--- src/rtl/digit_overlay.sv ---
// Seven-segment clock overlay: draws NUM_DIGITS BCD digits with blinking colons over active video.
// Optional macro OVERLAY_BLINK_EN enables the colon blink counter; without it colons stay lit.
module digit_overlay #(
    parameter int NUM_DIGITS   = 6,
    parameter int BLOCK_SIZE   = 5,
    parameter int DIGIT_GAP    = 20,
    parameter int ORIGIN_X     = 200,
    parameter int ORIGIN_Y     = 340,
    parameter int BLINK_FRAMES = 30
) (
    input  logic                    clk,
    input  logic                    rst,
    input  logic                    h_disp,
    input  logic                    v_disp,
    input  logic [10:0]             pix_x,
    input  logic [10:0]             pix_y,
    input  logic [4*NUM_DIGITS-1:0] digits,
    input  logic                    frame_start,
    output logic                    r_out,
    output logic                    g_out,
    output logic                    b_out
);

    localparam int DIGIT_W   = 5 * BLOCK_SIZE;
    localparam int DIGIT_H   = 9 * BLOCK_SIZE;
    localparam int PITCH     = DIGIT_W + DIGIT_GAP;
    localparam int COLON_OFS = DIGIT_W + (DIGIT_GAP - BLOCK_SIZE) / 2;

    // Segment bits ordered {g,f,e,d,c,b,a}; non-decimal codes stay dark.
    function automatic logic [6:0] seg_decode(input logic [3:0] nib);
        logic [6:0] segs;
        case (nib)
            4'd0:    segs = 7'b0111111;
            4'd1:    segs = 7'b0000110;
            4'd2:    segs = 7'b1011011;
            4'd3:    segs = 7'b1001111;
            4'd4:    segs = 7'b1100110;
            4'd5:    segs = 7'b1101101;
            4'd6:    segs = 7'b1111101;
            4'd7:    segs = 7'b0000111;
            4'd8:    segs = 7'b1111111;
            4'd9:    segs = 7'b1101111;
            default: segs = 7'b0000000;
        endcase
        return segs;
    endfunction

    function automatic logic [6:0] cell_mask(input logic [2:0] col, input logic [3:0] row);
        logic [6:0] mask;
        logic       mid_col;
        mid_col = (col >= 3'd1) && (col <= 3'd3);
        mask[0] = mid_col && (row == 4'd0);
        mask[1] = (col == 3'd4) && (row >= 4'd1) && (row <= 4'd3);
        mask[2] = (col == 3'd4) && (row >= 4'd5) && (row <= 4'd7);
        mask[3] = mid_col && (row == 4'd8);
        mask[4] = (col == 3'd0) && (row >= 4'd5) && (row <= 4'd7);
        mask[5] = (col == 3'd0) && (row >= 4'd1) && (row <= 4'd3);
        mask[6] = mid_col && (row == 4'd4);
        return mask;
    endfunction

    logic [4*NUM_DIGITS-1:0] snap_r;
    logic                    colon_vis_s;
    int                      px_s, py_s, dx_s, dy_s;
    logic                    in_rows_s, hit_k_s, dig_hit_s, colon_hit_s;
    logic [2:0]              dig_idx_s, col_s;
    logic [3:0]              row_s;
    logic                    act_r, dig_hit_r, colon_hit_r;
    logic [2:0]              dig_idx_r, col_r;
    logic [3:0]              row_r;
    logic [3:0]              nib_s;
    logic                    lit_s;
    logic [2:0]              rgb_s;

    // Frame snapshot of the displayed digits.
    always_ff @(posedge clk or posedge rst) begin
        if (rst) begin
            snap_r <= '0;
        end else if (frame_start) begin
            snap_r <= digits;
        end
    end

`ifdef OVERLAY_BLINK_EN
    localparam int CNT_W = (BLINK_FRAMES > 1) ? $clog2(BLINK_FRAMES) : 1;
    logic [CNT_W-1:0] frame_cnt_r;
    logic             colon_vis_r;

    // Frame counter; colon visibility flips each time it wraps.
    always_ff @(posedge clk or posedge rst) begin
        if (rst) begin
            frame_cnt_r <= '0;
            colon_vis_r <= 1'b1;
        end else if (frame_start) begin
            if (frame_cnt_r == CNT_W'(BLINK_FRAMES - 1)) begin
                frame_cnt_r <= '0;
                colon_vis_r <= ~colon_vis_r;
            end else begin
                frame_cnt_r <= frame_cnt_r + CNT_W'(1);
            end
        end
    end

    assign colon_vis_s = colon_vis_r;
`else
    assign colon_vis_s = 1'b1;
`endif

    // Stage 1 decode: signed int arithmetic so out-of-box pixels never wrap into a box.
    always_comb begin
        px_s        = int'({21'd0, pix_x});
        py_s        = int'({21'd0, pix_y});
        dy_s        = py_s - ORIGIN_Y;
        in_rows_s   = (dy_s >= 0) && (dy_s < DIGIT_H);
        dig_hit_s   = 1'b0;
        dig_idx_s   = 3'd0;
        dx_s        = 0;
        colon_hit_s = 1'b0;
        hit_k_s     = 1'b0;
        for (int k = 0; k < NUM_DIGITS; k++) begin
            hit_k_s     = in_rows_s && (px_s >= ORIGIN_X + k * PITCH)
                          && (px_s < ORIGIN_X + k * PITCH + DIGIT_W);
            dig_hit_s   = dig_hit_s | hit_k_s;
            dig_idx_s   = hit_k_s ? 3'(k) : dig_idx_s;
            dx_s        = hit_k_s ? (px_s - (ORIGIN_X + k * PITCH)) : dx_s;
            colon_hit_s = colon_hit_s | (((k % 2) == 1) && (k < NUM_DIGITS - 1)
                          && (px_s >= ORIGIN_X + k * PITCH + COLON_OFS)
                          && (px_s < ORIGIN_X + k * PITCH + COLON_OFS + BLOCK_SIZE)
                          && (((dy_s >= 2 * BLOCK_SIZE) && (dy_s < 4 * BLOCK_SIZE))
                           || ((dy_s >= 5 * BLOCK_SIZE) && (dy_s < 7 * BLOCK_SIZE))));
        end
        col_s = 3'(dx_s / BLOCK_SIZE);
        row_s = in_rows_s ? 4'(dy_s / BLOCK_SIZE) : 4'd0;
    end

    // Stage 1 registers: hit flags, digit index and local cell.
    always_ff @(posedge clk or posedge rst) begin
        if (rst) begin
            act_r       <= 1'b0;
            dig_hit_r   <= 1'b0;
            colon_hit_r <= 1'b0;
            dig_idx_r   <= 3'd0;
            col_r       <= 3'd0;
            row_r       <= 4'd0;
        end else begin
            act_r       <= h_disp & v_disp;
            dig_hit_r   <= dig_hit_s;
            colon_hit_r <= colon_hit_s;
            dig_idx_r   <= dig_idx_s;
            col_r       <= col_s;
            row_r       <= row_s;
        end
    end

    // Stage 2 colour selection from the snapshot nibble of the hit digit.
    always_comb begin
        nib_s = 4'd0;
        for (int k = 0; k < NUM_DIGITS; k++) begin
            nib_s = (dig_idx_r == 3'(k)) ? snap_r[4*(NUM_DIGITS-1-k) +: 4] : nib_s;
        end
        lit_s = (dig_hit_r && (|(seg_decode(nib_s) & cell_mask(col_r, row_r))))
                || (colon_hit_r && colon_vis_s);
        if (!act_r) begin
            rgb_s = 3'b000;
        end else if (lit_s) begin
            rgb_s = 3'b110;
        end else begin
            rgb_s = 3'b001;
        end
    end

    // Stage 2 registered colour outputs.
    always_ff @(posedge clk or posedge rst) begin
        if (rst) begin
            r_out <= 1'b0;
            g_out <= 1'b0;
            b_out <= 1'b0;
        end else begin
            r_out <= rgb_s[2];
            g_out <= rgb_s[1];
            b_out <= rgb_s[0];
        end
    end

endmodule

--- config.mk ---
export PLATFORM = asap7
export DESIGN_NAME = digit_overlay
export DESIGN_NICKNAME = d
export VERILOG_FILES = /design/src/rtl/digit_overlay.sv
export SDC_FILE = /design/constraint.sdc
export NUM_CORES = 1
export LEC_CHECK = 0
export ABC_CLOCK_PERIOD_IN_PS = 515
export BUFFER_PORTS_ARGS = -buffer_cell BUFx2_ASAP7_75t_R
export CORE_ASPECT_RATIO = 2
export CORE_MARGIN = 0.5
export CORE_UTILIZATION = 44
export CORNER = BC
export DETAILED_ROUTE_END_ITERATION = 6
export GPL_ROUTABILITY_DRIVEN = 0
export SLEW_MARGIN = 25
export SYNTH_ARGS = -nofsm -noshare
export SYNTH_HDL_FRONTEND = slang
export SYNTH_SLANG_ARGS = --single-unit
--- constraint.sdc ---
# times in ps, capacitances in fF
create_clock -name clk -period 515 [get_ports clk]
set_input_delay 77.25 -clock clk [delete_from_list [all_inputs] [get_ports clk]]
set_output_delay 77.25 -clock clk [all_outputs]
set_load 2 [all_outputs]
==> results by group <==
CTS
  – Setup fix buffers added after clock tree synthesis: 0
  – Max H-tree Level: 2
  – CTS tree: built
  – Post-CTS resize count: 0
  – Count of clock tree sinks: 39
  – Root buf cell: BUFx4
  – Reg clk slew, reported paths: 19 ps
  – Hold buffers post-CTS: 0
  – Number of buffers created by CTS: 5
  – Worst-Skew Late Latency: 43 ps
  – CTS Buffer Depth: 2

Detailed routing
  – M4 routed WL: 101 µm
  – Via density: 7.10
  – Routed Antenna Nets: 0
  – M3 wire len: 649 µm
  – M2 WL: 526 µm
  – Initial drt markers: 112
  – WL per Instance: 1.79 µm
  – DRC violations left: 0
  – DR pass1 iterations: 4
  – Final WL: 1300 µm
  – Via count: 5,145

Worst setup path
  – CP Launch Point: pix_y[2]
  – Crit path capture type: flip-flop
  – Cell Chain, Critical Path: BUFx2 -> OA21x2 -> OAI22x1 -> AND2x4 -> AO21x1 -> XNOR2x2 -> AND2x2 -> OR5x1 -> OR3x1 -> AO21x2 -> NAND2x1 -> AO221x1 -> XNOR2x1 -> OA211x2 -> OA21x2
  – Reg-to-reg startpoint: dig_idx_r[0]
  – Worst r2r path cells: 13
  – Crit path to: row_r[0]
  – Worst setup SP type: primary input
  – Slowest stage delay, CP: 42 ps
  – Setup CP Type: in2reg
  – Crit Path Max Fanout: 11
  – Worst R2R Setup Slack: 157 ps
  – R2R Path End: b_out
  – WP depth: 15
  – Required @ worst endpoint: 544 ps
  – Crit-path slowest cell: OR5x1
  – Critical path's most frequent cell: OA21x2
  – Buf+Inv Stages, Crit Path: 1
  – Top delay family on crit path: compound AO/OA/AOI/OAI gates
  – Critical Path AT: 462 ps

Floorplanning
  – Die area: 169 µm²
  – Die height: 17.9 µm
  – Core area: 140 µm²
  – Row count: 62
  – Die Wd: 9.44 µm
  – IO Count: 54
  – Initial Utilization: 44.7%

Global route
  – Routing usage on M2: 24.8%
  – Largest net degree at the start of global routing: 49
  – M4 usage: 1.77%
  – Gr usage total: 9.58%
  – Total congestion overflow: 0
  – Vias in the first global route: 4,531
  – First-pass GRT wire length: 2140 µm
  – Busiest layer in global routing: M2
  – M3 usage: 18.6%

Synth
  – Yosys top cell by area: DFFASRHQNx1
  – Yosys Warn Count: 1
  – Post-Synthesis Cells: 521
  – Mapped cell area: 62.6 µm²
  – Count leader, synth: OA21x2
  – Seq cells post-synth: 39
  – Leading post-synthesis cells by cell area: DFFASRHQNx1, OA21x2, NAND2x1
  – Async S/R FF share, synth: 100%
  – Synth cell types: 47
  – Syn_area_per_cell: 0.120 µm²
  – Prevailing post-synth register cell: DFFASRHQNx1
  – Post-synth top area share: 23.6%
  – Post-synthesis sequential area ratio: 23.6%
  – Top cells by count, synth: OA21x2, NAND2x1, INVx1

Status
  – Status: finished clean

STA
  – Final setup vio count: 0
  – Measured slew at the worst slew-check pin: 108 ps
  – Final min period: 433 ps
  – Final slew viol count: 0
  – RSZ-0062 raised after global routing: false
  – Highest Clock Rate: 2310 MHz
  – Setup Skew: 1.83 ps
  – Period utilization: 84.1%
  – Relative slew slack: 66.1%
  – Sum of negative setup slack: 0 ps
  – Fin. Hold Viols: 0

Final layout
  – Layout cell share with drive strength beyond 1: 34.8%
  – Final core occ: 51.1%
  – Syn-to-layout area delta: 14.3%
  – N_diodes: 0
  – Final nets: 651

Worst hold path
  – Worst Hold Class: reg2reg
  – WHS Path Cells: 1

Power
  – Pwr dens: 5430 nW/µm²
  – VDD IR-drop max: 2010 µV
  – Leakage: 0.0411 µW

Place
  – Final HPWL DP: 1030 µm
  – IO buf count: 53

Run
  – Maxcap violations: 0
==> worst register-to-register path, delay by kind of cell, from the launching register on <==
family | cells | stage delay (ps)
xor gates and xnor gates | 1 | 25
DFF | 1 | 69
AOI/OAI and AO/OA | 5 | 115
and+or+nand+nor | 6 | 100
buffers and inverters | 1 | 39
==> how the worst min path moves through the flow <==
| stage | startpoint | endpoint | slack (ps) |
|---|---|---|---|
| CTS | act_r | g_out | 39 |
| detailed placement | act_r | g_out | 39 |
| finish | act_r | g_out | 39 |
| floorplan | act_r | g_out | 39 |
| global route | act_r | g_out | 40 |
| global placement | act_r | g_out | 39 |
==> layer usage <==
metal,part of all wire (%),up-vias
M1,-,2009
M2,41,2818
M3,50,279
M4,7.8,39
M5,1.5,0
M6,0,0
M7,0,-
==> power by group <==
| part | switching [µW] | leakage [µW] | internal (µW) | total (µW) |
|---|---|---|---|---|
| Sequential | 6.28 | 0.00447 | 93.2 | 99.5 |
| Clock | 40.7 | 0.000855 | 46.9 | 87.6 |
| Combinational | 104 | 0.0358 | 97.6 | 202 |
| Total | 151 | 0.0411 | 238 | 389 |
==> metrics by stage <==
| stage | std cells | setup slack [ps] | cell area [µm²] | power, µW | hold WS, ps |
|---|---|---|---|---|---|
| 2_1_floorplan | 559 | 70.2 | 64.3 | 278 | 38.6 |
| 3_3_place_gp | 715 | 46.4 | 70.0 | 301 | 39.2 |
| 3_5_place_dp | 717 | 42.7 | 70.3 | 302 | 39.3 |
| 6_report | 725 | 81.8 | 71.6 | 389 | 39.1 |
| 5_1_grt | 725 | 73.6 | 71.6 | 402 | 39.6 |
| 4_1_cts | 725 | 86.6 | 71.6 | 389 | 39.2 |
==> cells by family after synthesis <==
group | share of synthesized area [%]
AND/OR/NAND/NOR | 33.7
AO/OA/AOI/OAI | 30.0
buffers and inverters | 6.29
flip-flops | 23.6
XOR/XNOR | 5.94
adder cells (fa/ha/maj) | 0.419
other | 0.0698
==> area by class of cell <==
cell class / instances / area [µm²]
Fill cell: 846 / 68.6
Multi-Input combinational cell: 413 / 43.9
Sequential cell: 39 / 14.8
Timing Repair Buffer: 57 / 4.39
Tap cell: 124 / 3.62
Inverter: 45 / 1.97
Tie cell: 39 / 1.71
Clock buffer: 7 / 0.919
Clock inverter: 1 / 0.321
==> registers in the layout, indices dropped and copies added (netlist names) <==
signal	flops
snap_r	24
row_r	4
col_r	3
dig_idx_r	3
act_r	1
b_out	1
colon_hit_r	1
dig_hit_r	1
g_out	1
==> layout by cell type (no fill, tap or decap), types with 15 or more instances in the layout <==
cell	n
OA21x2	53
BUFx2	53
NAND2x1	52
INVx1	45
OR3x1	41
DFFASRHQNx1	39
TIEHIx1	39
AO21x1	33
AND3x1	32
NOR2x1	23
AND2x2	22
XNOR2x2	17
OAI21x1	16
OA211x2	15
Note: power is estimated with default switching activity, not from simulation.
